### src/rtl/pong_pkg.sv
// rtl/pong_pkg.sv - geometry, colour and state definitions shared by the pong core
package pong_pkg;

    localparam logic [9:0] SCREEN_W     = 10'd640;
    localparam logic [9:0] SCREEN_H     = 10'd480;
    localparam logic [9:0] PADDLE_W     = 10'd8;
    localparam logic [9:0] PADDLE_H     = 10'd64;
    localparam logic [9:0] BALL_SIZE    = 10'd8;
    localparam logic [9:0] PADDLE_SPEED = 10'd4;
    localparam logic [9:0] BALL_SPEED   = 10'd2;
    localparam logic [5:0] SERVE_FRAMES = 6'd60;
    localparam logic [3:0] WIN_SCORE    = 4'd9;

    localparam logic [9:0] PADDLE_Y_MAX = SCREEN_H - PADDLE_H;
    localparam logic [9:0] PADDLE_Y0    = 10'd208;
    localparam logic [9:0] L_PAD_X      = 10'd16;
    localparam logic [9:0] R_PAD_X      = 10'd616;
    localparam logic [9:0] BALL_X0      = 10'd316;
    localparam logic [9:0] BALL_Y0      = 10'd236;
    localparam logic [9:0] CENTRE_X0    = 10'd318;
    localparam logic [9:0] CENTRE_X1    = 10'd321;

    localparam logic [23:0] RGB_BLACK  = 24'h000000;
    localparam logic [23:0] RGB_YELLOW = 24'hFFFF00;
    localparam logic [23:0] RGB_WHITE  = 24'hFFFFFF;
    localparam logic [23:0] RGB_GREY   = 24'h808080;

    typedef enum logic [2:0] {
        ST_IDLE,
        ST_SERVE,
        ST_PLAY,
        ST_POINT,
        ST_GAMEOVER
    } state_t;

    // Both or neither key held leaves the paddle where it is.
    function automatic logic [9:0] paddle_step(input logic [9:0] y, input logic up, input logic dn);
        logic [9:0] ny;
        ny = y;
        if (up && !dn) begin
            ny = (y < PADDLE_SPEED) ? 10'd0 : y - PADDLE_SPEED;
        end else if (dn && !up) begin
            ny = (y > PADDLE_Y_MAX - PADDLE_SPEED) ? PADDLE_Y_MAX : y + PADDLE_SPEED;
        end
        return ny;
    endfunction

endpackage

### src/rtl/pong_draw.sv
// rtl/pong_draw.sv - registered pixel colour generator for ball, paddles and centre line
module pong_draw
    import pong_pkg::*;
(
    input  logic        clk,
    input  logic        reset_n,
    input  logic [9:0]  px,
    input  logic [9:0]  py,
    input  logic [9:0]  bx,
    input  logic [9:0]  by,
    input  logic [9:0]  lpy,
    input  logic [9:0]  rpy,
    output logic [23:0] pixel
);

    logic        visible;
    logic        in_ball;
    logic        in_lpad;
    logic        in_rpad;
    logic        in_centre;
    logic [23:0] colour;

    always_comb begin
        visible   = (px < SCREEN_W) && (py < SCREEN_H);
        in_ball   = (px >= bx) && (px < bx + BALL_SIZE) && (py >= by) && (py < by + BALL_SIZE);
        in_lpad   = (px >= L_PAD_X) && (px < L_PAD_X + PADDLE_W) && (py >= lpy) && (py < lpy + PADDLE_H);
        in_rpad   = (px >= R_PAD_X) && (px < R_PAD_X + PADDLE_W) && (py >= rpy) && (py < rpy + PADDLE_H);
        in_centre = (px >= CENTRE_X0) && (px <= CENTRE_X1) && !py[4];

        colour = RGB_BLACK;
        if (!visible) begin
            colour = RGB_BLACK;
        end else if (in_ball) begin
            colour = RGB_YELLOW;
        end else if (in_lpad || in_rpad) begin
            colour = RGB_WHITE;
        end else if (in_centre) begin
            colour = RGB_GREY;
        end
    end

    always_ff @(posedge clk or negedge reset_n) begin
        if (!reset_n) begin
            pixel <= RGB_BLACK;
        end else begin
            pixel <= colour;
        end
    end

endmodule

### src/rtl/pong_game_core.sv
// rtl/pong_game_core.sv - per-frame pong game state machine feeding the pixel generator
module pong_game_core
    import pong_pkg::*;
(
    input  logic        clk,
    input  logic        reset_n,
    input  logic [9:0]  px,
    input  logic [9:0]  py,
    input  logic        key_up_l,
    input  logic        key_dn_l,
    input  logic        key_up_r,
    input  logic        key_dn_r,
    input  logic        start,
    output logic [23:0] pixel,
    output logic [3:0]  score_l,
    output logic [3:0]  score_r,
    output logic        game_over
);

    // Key order: {start, up_l, dn_l, up_r, dn_r}
    logic [4:0] keys_meta, keys_sync;
    logic       start_prev;
    logic [9:0] py_q;
    logic       start_edge, frame_tick;

    state_t     state, state_nxt;
    logic [5:0] cnt, cnt_nxt;
    logic [9:0] lpy, lpy_nxt, rpy, rpy_nxt;
    logic [9:0] bx, bx_nxt, by, by_nxt;
    logic       dx_neg, dx_neg_nxt, dy_neg, dy_neg_nxt;
    logic       serve_neg, serve_neg_nxt;
    logic [3:0] score_l_nxt, score_r_nxt;
    logic       serve_load, serve_dir;
    logic       l_overlap, r_overlap;

    always_ff @(posedge clk or negedge reset_n) begin
        if (!reset_n) begin
            keys_meta  <= '0;
            keys_sync  <= '0;
            start_prev <= 1'b0;
            py_q       <= '0;
        end else begin
            keys_meta  <= {start, key_up_l, key_dn_l, key_up_r, key_dn_r};
            keys_sync  <= keys_meta;
            start_prev <= keys_sync[4];
            py_q       <= py;
        end
    end

    assign start_edge = keys_sync[4] && !start_prev;
    assign frame_tick = (py_q != SCREEN_H) && (py == SCREEN_H);
    assign l_overlap  = (by + BALL_SIZE > lpy) && (by < lpy + PADDLE_H);
    assign r_overlap  = (by + BALL_SIZE > rpy) && (by < rpy + PADDLE_H);
    assign game_over  = (state == ST_GAMEOVER);

    always_comb begin
        state_nxt     = state;
        cnt_nxt       = cnt;
        lpy_nxt       = lpy;
        rpy_nxt       = rpy;
        bx_nxt        = bx;
        by_nxt        = by;
        dx_neg_nxt    = dx_neg;
        dy_neg_nxt    = dy_neg;
        serve_neg_nxt = serve_neg;
        score_l_nxt   = score_l;
        score_r_nxt   = score_r;
        serve_load    = 1'b0;
        serve_dir     = 1'b0;

        if (frame_tick && state != ST_GAMEOVER) begin
            lpy_nxt = paddle_step(lpy, keys_sync[3], keys_sync[2]);
            rpy_nxt = paddle_step(rpy, keys_sync[1], keys_sync[0]);
        end

        if (start_edge && (state == ST_IDLE || state == ST_GAMEOVER)) begin
            score_l_nxt   = '0;
            score_r_nxt   = '0;
            serve_neg_nxt = 1'b0;
            serve_load    = 1'b1;
        end else if (frame_tick) begin
            case (state)
                ST_SERVE: begin
                    if (cnt == SERVE_FRAMES - 6'd1) begin
                        state_nxt = ST_PLAY;
                        cnt_nxt   = '0;
                    end else begin
                        cnt_nxt = cnt + 6'd1;
                    end
                end
                ST_POINT: begin
                    if (cnt == SERVE_FRAMES - 6'd1) begin
                        cnt_nxt = '0;
                        if (score_l == WIN_SCORE || score_r == WIN_SCORE) begin
                            state_nxt = ST_GAMEOVER;
                        end else begin
                            serve_load = 1'b1;
                            serve_dir  = serve_neg;
                        end
                    end else begin
                        cnt_nxt = cnt + 6'd1;
                    end
                end
                ST_PLAY: begin
                    if (dy_neg && by < BALL_SPEED) begin
                        by_nxt     = '0;
                        dy_neg_nxt = 1'b0;
                    end else if (!dy_neg && by > SCREEN_H - BALL_SIZE - BALL_SPEED) begin
                        by_nxt     = SCREEN_H - BALL_SIZE;
                        dy_neg_nxt = 1'b1;
                    end else begin
                        by_nxt = dy_neg ? by - BALL_SPEED : by + BALL_SPEED;
                    end

                    // Paddle faces: left at x=24, right at x=616 (ball left edge 608).
                    if (dx_neg) begin
                        if (bx <= L_PAD_X + PADDLE_W + BALL_SPEED && l_overlap) begin
                            bx_nxt     = L_PAD_X + PADDLE_W;
                            dx_neg_nxt = 1'b0;
                        end else if (bx < BALL_SPEED) begin
                            score_r_nxt   = (score_r < WIN_SCORE) ? score_r + 4'd1 : score_r;
                            serve_neg_nxt = 1'b1;
                            state_nxt     = ST_POINT;
                            cnt_nxt       = '0;
                        end else begin
                            bx_nxt = bx - BALL_SPEED;
                        end
                    end else begin
                        if (bx + BALL_SIZE + BALL_SPEED >= R_PAD_X && r_overlap) begin
                            bx_nxt     = R_PAD_X - BALL_SIZE;
                            dx_neg_nxt = 1'b1;
                        end else if (bx + BALL_SIZE + BALL_SPEED >= SCREEN_W) begin
                            score_l_nxt   = (score_l < WIN_SCORE) ? score_l + 4'd1 : score_l;
                            serve_neg_nxt = 1'b0;
                            state_nxt     = ST_POINT;
                            cnt_nxt       = '0;
                        end else begin
                            bx_nxt = bx + BALL_SPEED;
                        end
                    end
                end
                default: ;
            endcase
        end

        if (serve_load) begin
            state_nxt  = ST_SERVE;
            cnt_nxt    = '0;
            bx_nxt     = BALL_X0;
            by_nxt     = BALL_Y0;
            dy_neg_nxt = 1'b0;
            dx_neg_nxt = serve_dir;
        end
    end

    always_ff @(posedge clk or negedge reset_n) begin
        if (!reset_n) begin
            state     <= ST_IDLE;
            cnt       <= '0;
            lpy       <= PADDLE_Y0;
            rpy       <= PADDLE_Y0;
            bx        <= BALL_X0;
            by        <= BALL_Y0;
            dx_neg    <= 1'b0;
            dy_neg    <= 1'b0;
            serve_neg <= 1'b0;
            score_l   <= '0;
            score_r   <= '0;
        end else begin
            state     <= state_nxt;
            cnt       <= cnt_nxt;
            lpy       <= lpy_nxt;
            rpy       <= rpy_nxt;
            bx        <= bx_nxt;
            by        <= by_nxt;
            dx_neg    <= dx_neg_nxt;
            dy_neg    <= dy_neg_nxt;
            serve_neg <= serve_neg_nxt;
            score_l   <= score_l_nxt;
            score_r   <= score_r_nxt;
        end
    end

    pong_draw u_draw (
        .clk     (clk),
        .reset_n (reset_n),
        .px      (px),
        .py      (py),
        .bx      (bx),
        .by      (by),
        .lpy     (lpy),
        .rpy     (rpy),
        .pixel   (pixel)
    );

endmodule

### config.mk
export PLATFORM = ihp-sg13g2
export DESIGN_NAME = pong_game_core
export DESIGN_NICKNAME = d
export VERILOG_FILES = /design/src/rtl/pong_pkg.sv /design/src/rtl/pong_draw.sv /design/src/rtl/pong_game_core.sv
export SDC_FILE = /design/constraint.sdc
export NUM_CORES = 1
export LEC_CHECK = 0
export ABC_AREA = 1
export BUFFER_PORTS_ARGS = -buffer_cell sg13g2_buf_2
export CORE_AREA = 25 25 208 211
export CTS_BUF_LIST = sg13g2_buf_8 sg13g2_buf_16
export DETAILED_ROUTE_END_ITERATION = 10
export DIE_AREA = 0 0 233 236
export PLACE_DENSITY = 0.5
export REMOVE_ABC_BUFFERS = 1
export SYNTH_ARGS = -nofsm -noshare
export SYNTH_HDL_FRONTEND = slang
export SYNTH_SLANG_ARGS = --single-unit
### constraint.sdc
create_clock -name clk -period 1.52 [get_ports clk]
set_input_delay 0.076 -clock clk [delete_from_list [all_inputs] [get_ports clk]]
set_output_delay 0.076 -clock clk [all_outputs]
set_load 0.01 [all_outputs]
* Word level (Yosys, flattened, before mapping)
Index checks and enable logic that the tools add are counted.
Storage, ports and cells: bits in registers 105, input bits 27, output and inout port bits 33, word-level logic and storage cells 248
Cells by class: add/subtract/negate cells 16, magnitude comparators 32, equal/unequal tests 26, muxes and demuxes 95, reduce and logical (&&, ||, !) cells 63
Operators with widths (count):
- two-way mux 10 bit | 24
- two-way mux 24 bit | 4
- less-than comparator 10 bit | 6
- two-way mux 4 bit | 14
- two-way mux 6 bit | 9
- >= comparator 10 bit | 4
- two-way mux 3 bit | 11
- two-way mux 1 bit | 31
- adder 10 x 2 -> 10 bit, second input constant | 3
- >= comparator 10 bit, second input constant | 3
- > comparator 10 x 9 -> 1 bit, second input constant | 3
- logical AND 1 bit | 26
- != test 4 bit, second input constant | 6
- nonzero test 2 bit | 11
- adder 10 x 3 -> 10 bit, second input constant | 2
- adder 10 x 4 -> 10 bit, second input constant | 2
- adder 10 x 7 -> 10 bit, second input constant | 2
- > comparator 10 bit | 2
- less-than comparator 10 bit, second input constant | 2
- less-than comparator 10 x 2 -> 1 bit, second input constant | 2
- less-than comparator 10 x 3 -> 1 bit, second input constant | 2
- subtractor 10 x 2 -> 10 bit, second input constant | 2
- subtractor 10 x 3 -> 10 bit, second input constant | 2
- != test 3 bit, second input constant | 6
- other kinds (34) | 53

* Logic depth before layout (Yosys ltp)
Gate-level depths: netlist (run 1).
depth in word-level cells 10, mapped depth 19, depth with buffers taken out 18

* Hierarchy
A second synthesis (run 1) with hierarchy kept.
Second synthesis, totals: cell total of the unflattened synthesis 1080, area total of the unflattened synthesis 12283.8 um^2
By module, submodules not included:
- pong_game_core | instances 1, cells an instance 756, area an instance 9514.2 um^2, sequential area each 3674.2 um^2
- pong_draw | instances 1, cells an instance 324, area an instance 2769.6 um^2, sequential area each 196.0 um^2

* Worst setup path before layout (run 1)
Ideal clock, no wire load.
path kind flip-flop to flip-flop, start point register bx[3], end point register bx[1], setup time 0.117 ns, arrival time 1.465 ns, required time 1.403 ns, path slack -0.062 ns, cell stages (with the launch flop) 17, path buffers 2, period minus slack after synthesis 1.582 ns, path through dfrbpq_1 > buf_8 > nor2_2 > nand3_1 > nor2_2 > xnor2_1 > nand2_2 > nand2_2 > nor3_2 > nor2_2 > nand2_2 > nand2_2 > nor2_2 > nor2_2 > buf_8 > nand3_1 > nand2_1
On the way: longest elaborated chain between the ends 10, elaborated cells on any way between the ends 18, classes of those cells add/sub (2); order compare (4); eq/ne (2); mux (7); reduce/logical (3)
Ends and longest elaborated chain:
- from (decl) | line pong_game_core.sv:29 | logic [9:0] bx, bx_nxt, by, by_nxt;
- from (signal assigned) | line pong_game_core.sv:174 | bx <= bx_nxt;
- adder 10 x 4 -> 10 bit | line pong_game_core.sv:129, pong_game_core.sv:132
- adder 10 x 2 -> 10 bit | line pong_game_core.sv:129, pong_game_core.sv:132
- >= comparator 10 bit | line pong_game_core.sv:129 | if (bx + BALL_SIZE + BALL_SPEED >= R_PAD_X && r_overlap) begin
- logical AND 1 bit | line pong_game_core.sv:129
- two-way mux 10 bit | line pong_game_core.sv:129
- two-way mux 10 bit | line pong_game_core.sv:116 | if (dx_neg) begin
- two-way mux 10 bit | line pong_game_core.sv:82 | case (state)
- two-way mux 10 bit | line pong_game_core.sv:81 | end else if (frame_tick) begin
- two-way mux 10 bit | line pong_game_core.sv:76 | if (start_edge && (state == ST_IDLE || state == ST_GAMEOVER)) begin
- two-way mux 10 bit | line pong_game_core.sv:146 | if (serve_load) begin
Parallel ways exist; a longest one is shown, timed or not. The select of a mux whose other input is x is not followed. A chain may end at the register's enable or synchronous reset.

* Worst setup path after layout (run 1)
start point register by[5], end point register bx[7]
On the way: longest elaborated chain between the ends 10, elaborated cells on any way between the ends 19, classes of those cells add/sub (1); order compare (4); eq/ne (2); mux (7); reduce/logical (5)
Ends and longest elaborated chain:
- from (decl) | line pong_game_core.sv:29
- from (signal assigned) | line pong_game_core.sv:175 | by <= by_nxt;
- adder 10 x 4 -> 10 bit | line pong_game_core.sv:52, pong_game_core.sv:53
- > comparator 10 bit, on equally long branches | line pong_game_core.sv:53, pong_game_core.sv:52
- logical AND 1 bit, on equally long branches | line pong_game_core.sv:53, pong_game_core.sv:52
- logical AND 1 bit, on equally long branches | line pong_game_core.sv:129, pong_game_core.sv:117
- two-way mux 10 bit, on equally long branches | line pong_game_core.sv:129, pong_game_core.sv:117
- two-way mux 10 bit | line pong_game_core.sv:116
- two-way mux 10 bit | line pong_game_core.sv:82
- two-way mux 10 bit | line pong_game_core.sv:81
- two-way mux 10 bit | line pong_game_core.sv:76
- two-way mux 10 bit | line pong_game_core.sv:146
Parallel ways exist; a longest one is shown, timed or not. The select of a mux whose other input is x is not followed.

==> results of run 1 <==
==> layout make-up <==
cell class / instances / area [um^2] / share of cell area
Clock inverter: 1 / 5.443 / 0.0003553
Timing Repair Buffer: 397 / 3322 / 0.2169
Clock buffer: 17 / 749.3 / 0.04892
Inverter: 124 / 722.1 / 0.04714
Sequential cell: 79 / 3886 / 0.2537
Multi-Input combinational cell: 718 / 6633 / 0.4330
==> power groups by stage <==
stage | logic (W) | registers, W | clock network (W)
5_1_grt | 0.000331 | 0.00275 | 0.00242
6_report | 0.000294 | 0.00275 | 0.00230
3_5_place_dp | 0.000269 | 0.00277 | 0
3_3_place_gp | 0.000268 | 0.00277 | 0
4_1_cts | 0.000290 | 0.00275 | 0.00234
2_1_floorplan | 0.000117 | 0.00278 | 0
==> metal layers <==
layer   track usage  part of all wire  vias to the layer above
Metal3       0.1188              0.47                      117
Metal1            -                 -                     3968
Metal5            0           0.00070                        -
Metal4            0             0.023                        2
Metal2       0.1610              0.50                     3174
==> path summary, 6_finish.rpt <==
check | endpoint | slack, ps | cells past startpoint | startpoint
setup / recovery | bx[7] | -120 | 17 | by[5]
hold / removal | py_q[5] | 30 | 2 | py[5]
setup reg to reg | bx[7] | -120 | 17 | by[5]
hold reg to reg | keys_sync[2] | 190 | 0 | keys_meta[2]
max in group asynchronous | u_draw.pixel[22] | 630 | 4 | reset_n
min in group asynchronous | keys_sync[0] | 330 | 2 | reset_n
==> stage by stage <==
stage                     total power [W]  instance area [um^2]  worst slack (ps)  hold WS, ps
after detailed placement         0.003040                 13620            -195.6        167.1
after CTS                        0.005375                 14990            -86.09        4.641
final                            0.005345                 15320            -123.8        33.84
after floorplan                  0.002892                 10890            -300.4        108.2
after global routing             0.005505                 15320            -259.9        9.061
after global placement           0.003039                 13620            -193.6        168.0
==> logic make-up (layout without fill, tap and decap cells) <==
kind of cell,count (synthesis),after routing,synth area share
and+or+nand+nor,496,496,0.3507
AOI/OAI and AO/OA,193,193,0.1639
buffers and inverters,191,539,0.1117
DFF,79,79,0.3371
xor gates and xnor gates,29,29,0.03666
==> cells in the mapped netlist <==
| cell type | count | area [um^2] |
|---|---|---|
| and3_1 | 2 | 25.40 |
| nor2_1 | 125 | 907.2 |
| nand2_1 | 202 | 1466 |
| buf_4 | 2 | 29.03 |
| xor2_1 | 3 | 43.55 |
| a21oi_1 | 52 | 471.7 |
| nand3b_1 | 3 | 38.10 |
| a21oi_2 | 2 | 29.03 |
| dfrbpq_1 | 79 | 3870 |
| nor3_1 | 17 | 154.2 |
| nor3_2 | 2 | 32.66 |
| nand4_1 | 13 | 141.5 |
| nor2b_1 | 14 | 127.0 |
| buf_8 | 4 | 94.35 |
| nor4_1 | 11 | 119.8 |
| nand2_2 | 13 | 141.5 |
| o21ai_1 | 80 | 725.8 |
| xnor2_1 | 26 | 377.4 |
| inv_2 | 7 | 50.80 |
| nand3_1 | 61 | 553.4 |
| buf_2 | 16 | 145.2 |
| buf_1 | 45 | 326.6 |
| or2_1 | 2 | 18.14 |
| a22oi_1 | 51 | 553.3 |
| nand2b_1 | 20 | 181.4 |
| nor2_2 | 11 | 119.8 |
| inv_1 | 117 | 636.9 |
| a21o_1 | 8 | 101.6 |
==> worst reg2reg max path, stage by stage (launching register included) <==
cell and delay, ps:
dfrbpq_2 180, buf_2 90, inv_4 40, nand3_1 110
nand2_1 80, nand2_2 100, a21oi_1 100, nand2_2 70
nand2_2 40, nand2_2 50, nand2_2 60, nand2_2 120
nand3_1 60, nand2_1 70, nor2_2 140, buf_8 120
nand3_1 70, nand2_1 40
==> registers in the layout, summed over array words and instances, names as in the netlist, 3 cells and up <==
register      flops
keys_meta         5
keys_sync         5
u_draw.pixel      4
cnt               6
py_q             10
lpy               8
bx                9
state             3
score_r           4
score_l           4
rpy               8
by                9
==> what timing repair did <==
action / CTS / global route
endpoints found under the hold margin: 12 / 0
endpoints found under the setup margin: 32 / 57
gates resized for setup: 58 / 55
setup buffers: 28 / 18
pin swaps: 26 / 37
hold buffers: 12 / 0
==> flow_metrics.py, run 1 <==
metrics = {
    "status": {
        "outcome": "finished with violations",
        "violations": "fanout limit, setup timing",
    },
    "setup_path": {
        "cp_slowest_cell": "dfrbpq_2",
        "cpPeakStageDelay_ps": 180,
        "crit_family": "simple AND/OR/NAND/NOR gates",
        "cpMostUsedCell": "nand2_2",
        "required_ps": 1710,
        "arrival_ps": 1830,
        "path_class": "flop to flop",
        "crit_path_max_fanout": 8,
        "start_kind": "flop",
        "cp-end-kind": "flop",
        "cp_cell_sequence": "buf_2, inv_4, nand3_1, nand2_1, nand2_2, a21oi_1, nand2_2, nand2_2, nand2_2, nand2_2, nand2_2, nand3_1, nand2_1, nor2_2, buf_8, nand3_1, nand2_1",
        "path_buf_inv": 3,
    },
    "sta": {
        "worst_pin_slew_ps": 257.1,
        "finalSetupViolCount": 30,
        "fin_crit_ps": 1644,
        "fmax_mhz": 608.3,
        "fin_worst_skew_ps": 10.18,
        "slew_violations": 0,
        "drv_fanout": 1,
        "rsz0062_at_grt": "yes",
        "fin_crit_sh": 1.081,
        "hold_viol": 0,
        "fin_setup_tns_ps": -2435,
        "relSlewSlack": 0.8975,
        "layout_setup_ws_ps": -123.8,
    },
    "route": {
        "vias": 7261,
        "postRouteAntennaNets": 0,
        "dr.first_iter.drc_count": 291,
        "metal4_length_um": 668,
        "vias_per_cell": 5.435,
        "wl_um": 28510,
        "wl_per_cell_um": 21.34,
        "drc": 0,
        "firstDrtPassIters": 5,
        "metal2_length_um": 14320,
        "wl_metal3_um": 13500,
    },
    "pwr": {
        "pwr-share-clk": 0.430,
        "switching_share": 0.1696,
        "p_sw_w": 0.0009063,
        "seqPwrFrac": 0.515,
        "p_per_area_nw_per_um2": 348.9,
        "p_int_w": 0.004438,
        "vdd_drop_max_mv": 36.24,
        "p_leak_nw": 1179,
        "share_comb_of_total_power": 0.055,
    },
    "floorplanning": {
        "die_h_um": 236,
        "dieArea_um2": 54990,
        "fp.dieW_um": 233,
        "io_pins": 60,
        "core_um2": 33090,
        "start_util": 0.3470,
        "rows": 48,
        "tapCellCount": 0,
    },
    "grt": {
        "overflow": 0,
        "antenna_found_initial": 0,
        "grt_max_degree": 17,
        "grt_pass1_wl_um": 44600,
        "track_usage": 0.06888,
        "grt_pass1_vias": 7335,
    },
    "logic_synthesis": {
        "synthCells": 988,
        "netlist_area_um2": 11480,
        "synth_cell_types": 28,
        "ys_ff_latch": 79,
        "ys_warn_count": 1,
        "yosysSeqAreaShare": 0.3371,
        "avgSynthCellArea_um2": 11.62,
    },
    "cells_and_area": {
        "drive_gt1_frac": 0.1856,
        "fill_cells": 2127,
        "area_growth_pct": 33.40,
        "final_common_cell": "buf_1",
        "final_nets": 1364,
        "utilization": 0.4629,
        "antenna_cells": 0,
        "layout.cells.most_common_list": "buf_1, nand2_1, inv_1, nor2_1, buf_2",
        "fin_cells": 1336,
    },
    "cts": {
        "cts.sinks": 79,
        "cts_made_buffers": 17,
        "insertion_delay_ps": 300,
        "clock-root-buffer": "buf_8",
        "cts-htree-levels": 4,
        "cts_tree": "done",
        "cts.clk_slew.worst_paths_ps": 30,
        "clock_path_buffers": 2,
    },
    "run": {
        "cap_violations": 0,
    },
    "place": {
        "dp_cells": 1264,
        "port_buffers": 58,
        "dpl.hpwl_um": 22900,
        "place_congestion": 0.5480,
    },
    "hold_path": {
        "hold_path.class": "input port to flop",
    },
}
Power figures use the tool's default switching activity.
==> run 2: changes to the inputs <==
--- a/config.mk
+++ b/config.mk
@@ -7,11 +7,12 @@
 export LEC_CHECK = 0
 export ABC_AREA = 1
 export BUFFER_PORTS_ARGS = -buffer_cell sg13g2_buf_2
-export CORE_AREA = 25 25 208 211
+export CORE_AREA = 25 25 177 180
 export CTS_BUF_LIST = sg13g2_buf_8 sg13g2_buf_16
 export DETAILED_ROUTE_END_ITERATION = 10
-export DIE_AREA = 0 0 233 236
-export PLACE_DENSITY = 0.5
+export DIE_AREA = 0 0 202 205
+export HOLD_SLACK_MARGIN = 0.15
+export PLACE_DENSITY = 0.69
 export REMOVE_ABC_BUFFERS = 1
 export SYNTH_ARGS = -nofsm -noshare
 export SYNTH_HDL_FRONTEND = slang
==> run 2 against run 1 <==
  * Sequential cell count did not move
  * Count of clock-buffer cells in the layout did not move
  * Critical path depth rose by 1
  * Setup slack barely moved
  * Clock skew fell by 1.3 ps
  * The flow still finishes with violations (fanout limit, setup timing)
  * Combinational power rose by 3%
  * Critical endpoint is now score_l[0]
  * Via count rose by 4.0%
  * Core utilization rose by 21 points
  * Final cell count fell by 0.75%
  * Largest power group unchanged
==> flow_metrics.py, run 2 (synthesized netlist as in run 1, its figures left out) <==
metrics = {
    "status": {
        "outcome": "finished with violations",
        "violations": "fanout limit, setup timing",
    },
    "setup_path": {
        "timing.reg2reg.setup_slack_ps": -120,
        "path_class": "flop to flop",
        "start_kind": "flop",
        "crit_path_max_fanout": 7,
        "r2r_end": "score_l[0]",
        "required_ps": 1690,
        "arrival_ps": 1810,
        "cp-end-kind": "flop",
        "reg2reg_depth": 18,
        "reg2reg_from": "by[5]",
    },
    "sta": {
        "hold_viol": 0,
        "finalSetupViolCount": 26,
        "worst_pin_slew_ps": 250.1,
        "rsz0062_at_grt": "yes",
        "slew_violations": 0,
        "relSlewSlack": 0.9002,
        "fin_crit_sh": 1.082,
        "drv_fanout": 1,
        "fin_crit_ps": 1644,
        "layout_setup_ws_ps": -123.9,
        "fin_setup_tns_ps": -2348,
        "fmax_mhz": 608.3,
        "fin_worst_skew_ps": 8.896,
    },
    "cells_and_area": {
        "reg_top3": "py_q: 10 flops, bx: 9 flops, by: 9 flops",
        "regMostFlops": "py_q",
        "largest_register_ffs": 10,
        "final_nets": 1354,
        "drive_gt1_frac": 0.1961,
        "layout.cells.most_common_list": "buf_1, nand2_1, inv_1, buf_2, nor2_1",
        "final_common_cell": "buf_1",
        "fin_cells": 1326,
        "antenna_cells": 0,
        "utilization": 0.6706,
        "area_growth_pct": 33.51,
    },
    "cts": {
        "cts.sinks": 79,
        "clock_path_buffers": 2,
        "cts_tree": "done",
        "clock-root-buffer": "buf_8",
        "cts-htree-levels": 4,
        "cts.clk_slew.worst_paths_ps": 30,
        "cts_made_buffers": 17,
        "insertion_delay_ps": 300,
    },
    "grt": {
        "grt_max_degree": 17,
        "antenna_found_initial": 0,
        "track_usage": 0.08920,
        "grt_pass1_wl_um": 44570,
        "grt_pass1_vias": 7393,
        "overflow": 0,
    },
    "pwr": {
        "p_per_area_nw_per_um2": 347.4,
        "p_total_w": 0.005326,
        "p_leak_nw": 554.8,
        "vdd_drop_max_mv": 11.91,
    },
    "floorplanning": {
        "core_um2": 22860,
        "die_h_um": 205,
        "io_pins": 60,
        "start_util": 0.5023,
        "rows": 40,
        "tapCellCount": 0,
        "fp.dieW_um": 202,
        "dieArea_um2": 41410,
    },
    "route": {
        "wl_per_cell_um": 21.21,
        "postRouteAntennaNets": 0,
        "dr.first_iter.drc_count": 446,
        "vias": 7551,
        "wl_um": 28130,
        "firstDrtPassIters": 5,
        "drc": 0,
        "vias_per_cell": 5.695,
    },
    "hold_path": {
        "whs_endpoint": "u_draw.pixel[15]",
        "min_path_cells": 6,
        "hp-start": "px[9]",
        "hold_path.class": "input port to flop",
    },
    "run": {
        "cap_violations": 0,
    },
    "place": {
        "dpl.hpwl_um": 21290,
        "place_congestion": 0.5729,
        "dp_cells": 1251,
        "port_buffers": 58,
    },
}
## run 2: worst max path at each step
stage,depth (start not counted),to,startpoint,slack (ps)
2_1_floorplan,10,bx[9],state[0],-300
3_3_place_gp,16,bx[7],by[4],-130
3_5_place_dp,17,cnt[1],py_q[0],-190
4_1_cts,14,cnt[4],bx[3],-100
5_1_grt,17,bx[6],bx[4],-270
6_report,18,score_l[0],by[5],-120
## run 2: final cells by class
| cell class | count | area [um^2] |
|---|---|---|
| Sequential cell | 79 | 3886 |
| Fill cell | 1266 | 7530 |
| Inverter | 124 | 713.1 |
| Multi-Input combinational cell | 718 | 6668 |
| Clock buffer | 17 | 749.3 |
| Clock inverter | 1 | 5.443 |
| Timing Repair Buffer | 387 | 3309 |
## run 2: where the power goes
part | internal, W | switching [W]
registers | 0.00274 | 0.0000113
logic | 0.000126 | 0.000176
clock network | 0.00158 | 0.000696
## run 2: per-layer routing
| metal | GRT usage | vias to the layer above | routed length, um |
|---|---|---|---|
| Metal1 | - | 3940 | - |
| Metal2 | 0.2190 | 3347 | 14050 |
| Metal3 | 0.1436 | 264 | 12540 |
| Metal4 | 0.002868 | 0 | 1529 |
| Metal5 | 0 | - | 0 |
## run 2: through the flow
| stage | hold slack, ps | worst slack [ps] | area [um^2] |
|---|---|---|---|
| after CTS | 150.1 | -95.54 | 14940 |
| final | 149.4 | -123.9 | 15330 |
| after global routing | 163.3 | -274.2 | 15330 |
| after global placement | 167.1 | -127.0 | 13490 |
| after floorplan | 108.2 | -300.4 | 10890 |
| after detailed placement | 167.1 | -192.1 | 13490 |
## run 2: repair_timing
item / 4_1_cts / 5_1_grt
resized for setup: 52 / 79
setup buffers: 30 / 19
pin swaps: 37 / 40
hold endpoints to repair: 19 / 0
hold buffers: 17 / 0
endpoints found under the setup margin: 38 / 55
gates cloned: 0 / 0
## run 2: critical path, cell delays in order, from the launching register on
cell and delay (ps):
dfrbpq_2 200, buf_8 90, inv_4 40, nand3_1 110
nand2_1 70, nand2_2 110, a21oi_1 90, nand2_1 80
nand2_1 50, nand2_1 90, a21oi_2 80, nand2_2 80
nand2_2 60, buf_1 70, buf_2 80, nor2b_2 40
nor2_2 90, nand2_2 60, o21ai_1 40
==> run 3: changes to the inputs <==
--- a/config.mk
+++ b/config.mk
@@ -7,10 +7,10 @@
 export LEC_CHECK = 0
 export ABC_AREA = 1
 export BUFFER_PORTS_ARGS = -buffer_cell sg13g2_buf_2
-export CORE_AREA = 25 25 177 180
+export CORE_AREA = 18 18 170 173
 export CTS_BUF_LIST = sg13g2_buf_8 sg13g2_buf_16
 export DETAILED_ROUTE_END_ITERATION = 10
-export DIE_AREA = 0 0 202 205
+export DIE_AREA = 0 0 188 191
 export HOLD_SLACK_MARGIN = 0.15
 export PLACE_DENSITY = 0.69
 export REMOVE_ABC_BUFFERS = 1
==> constraint.sdc (replaced) <==
create_clock -name clk -period 1.52 [get_ports clk]
set_input_delay 0.076 -clock clk [delete_from_list [all_inputs] [get_ports clk]]
set_output_delay 0.076 -clock clk [all_outputs]
set_load 0.005 [all_outputs]
==> run 3 against run 2 <==
  * The flow still finishes with violations (fanout limit, setup timing)
  * Largest cell class unchanged
  * Critical path type unchanged
  * Count of clock-buffer cells in the layout unchanged
  * Largest power group unchanged
  * Die area down 13%
  * Core utilization shrank 0.28 points
==> flow_metrics.py, run 3 (synthesized netlist as in run 1, its figures left out) <==
metrics = {
    "status": {
        "outcome": "finished with violations",
        "violations": "fanout limit, setup timing",
    },
    "grt": {
        "track_usage": 0.1012,
        "overflow": 0,
        "grtUsagemetal4": 0.0005028,
        "busiest_layer": "Metal2",
        "grt_util_metal2": 0.2544,
        "grt_max_degree": 17,
        "antenna_found_initial": 0,
        "gr-usage-metal3": 0.1613,
        "grt_pass1_vias": 7332,
        "grt_pass1_wl_um": 43740,
    },
    "sta": {
        "fin_setup_tns_ps": -2902,
        "fin_crit_sh": 1.124,
        "worst_pin_slew_ps": 236.4,
        "hold_viol": 0,
        "layout_setup_ws_ps": -187.9,
        "fin_worst_skew_ps": 14.27,
        "drv_fanout": 1,
        "rsz0062_at_grt": "yes",
        "slew_violations": 0,
        "relSlewSlack": 0.9057,
        "holdWs_ps": 190.9,
        "finalSetupViolCount": 32,
        "fmax_mhz": 585.5,
        "fin_crit_ps": 1708,
    },
    "setup_path": {
        "cpPeakStageDelay_ps": 200,
        "start_kind": "flop",
        "crit_family": "simple AND/OR/NAND/NOR gates",
        "path_class": "flop to flop",
        "cp_slowest_cell": "dfrbpq_2",
        "cp_cell_sequence": "inv_2, buf_2, nor2_2, nand3_1, buf_2, nand2_2, buf_1, nor2_1, nor2_1, nand2_1, nand2_2, a21oi_2, nand2_2, nand2_2, buf_1, buf_2, buf_1, nor3_1, o21ai_1",
        "path_buf_inv": 7,
        "crit_path_max_fanout": 4,
        "cpMostUsedCell": "nand2_2",
        "arrival_ps": 1890,
        "cp-end-kind": "flop",
        "required_ps": 1700,
        "timing.reg2reg.setup_slack_ps": -190,
    },
    "floorplanning": {
        "die_h_um": 191,
        "core_um2": 22930,
        "start_util": 0.5007,
        "tapCellCount": 0,
        "fp.dieW_um": 188,
        "dieArea_um2": 35910,
        "io_pins": 60,
        "rows": 40,
    },
    "cells_and_area": {
        "regMostFlops": "py_q",
        "utilization": 0.6679,
        "final_nets": 1365,
        "final_common_cell": "buf_1",
        "area_growth_pct": 33.39,
        "drive_gt1_frac": 0.1840,
        "fill_cells": 1265,
        "largest_register_ffs": 10,
        "antenna_cells": 0,
        "reg_top3": "py_q: 10 flops, bx: 9 flops, by: 9 flops",
        "layout.cells.most_common_list": "buf_1, nand2_1, inv_1, buf_2, nor2_1",
    },
    "cts": {
        "cts-htree-levels": 4,
        "cts.sinks": 79,
        "insertion_delay_ps": 300,
        "clock-root-buffer": "buf_8",
        "clock_path_buffers": 2,
        "cts_made_buffers": 17,
        "cts.clk_slew.worst_paths_ps": 30,
        "cts_tree": "done",
    },
    "route": {
        "wl_per_cell_um": 20.61,
        "vias": 7519,
        "drc": 0,
        "postRouteAntennaNets": 0,
        "dr.first_iter.drc_count": 439,
        "wl_um": 27560,
        "firstDrtPassIters": 4,
        "vias_per_cell": 5.624,
    },
    "pwr": {
        "vdd_drop_max_mv": 12.79,
        "p_leak_nw": 560.8,
        "p_per_area_nw_per_um2": 349.3,
    },
    "place": {
        "dpl.hpwl_um": 21280,
        "place_congestion": 0.5450,
        "port_buffers": 58,
    },
    "run": {
        "cap_violations": 0,
    },
    "hold_path": {
        "hold_path.class": "flop to flop",
    },
}
[run 3: cell types whose count changed in the layout (fill, tap and decap cells not counted), moves of 5 or more]
cell / change
buf_2: +6
a21oi_1: +5
nor2_1: +8
a21oi_2: -5
nor2_2: -8
buf_1: +7
[run 3: metal layers]
| layer | wire length, um | part of all wire | vias up |
|---|---|---|---|
| Metal5 | 0 | 0 | - |
| Metal4 | 1296 | 0.047 | 0 |
| Metal3 | 12200 | 0.44 | 220 |
| Metal2 | 14060 | 0.51 | 3334 |
| Metal1 | - | - | 3965 |
[run 3: path summary, 6_finish.rpt]
path                              start            to  depth (start not counted)
max reg2reg                       by[4]     serve_neg                         19
min in group asynchronous       reset_n  keys_meta[0]                          2
max                               by[4]     serve_neg                         19
min reg2reg                keys_meta[3]  keys_sync[3]                          0
min                        keys_meta[3]  keys_sync[3]                          0
max in group asynchronous       reset_n         by[6]                          4
[run 3: layout make-up]
class,count,area [um^2],share of cell area
clock buffer,17,749.3,0.04892
clock inverter,1,5.443,0.0003554
inverter,124,709.4,0.04632
multi-input combinational,718,6595,0.4306
sequential,79,3886,0.2537
timing repair buffer,398,3371,0.2201
[run 3: per-stage QoR]
| stage | total power, W | cell area [um^2] | instances | setup WS, ps |
|---|---|---|---|---|
| after floorplan | 0.002891 | 10890 | 921 | -300.4 |
| after global placement | 0.003027 | 13510 | 1253 | -183.7 |
| after detailed placement | 0.003031 | 13510 | 1253 | -191.0 |
| after CTS | 0.005373 | 14920 | 1315 | -109.8 |
| after global routing | 0.005500 | 15320 | 1337 | -285.8 |
| final | 0.005350 | 15320 | 1337 | -187.9 |
[run 3: timing repair]
item | CTS | global route
hold buffers | 19 | 0
gates resized for setup | 43 | 70
cloned | 0 | 0
endpoints found under the setup margin | 39 | 55
setup buffers | 25 | 41
pin swaps | 30 | 52
hold endpoints to repair | 21 | 0
[run 3: power breakdown]
part	total, W	switching [W]	internal (W)
Clock	0.00230	0.000721	0.00158
Sequential	0.00275	0.0000117	0.00274
Combinational	0.000301	0.000175	0.000126
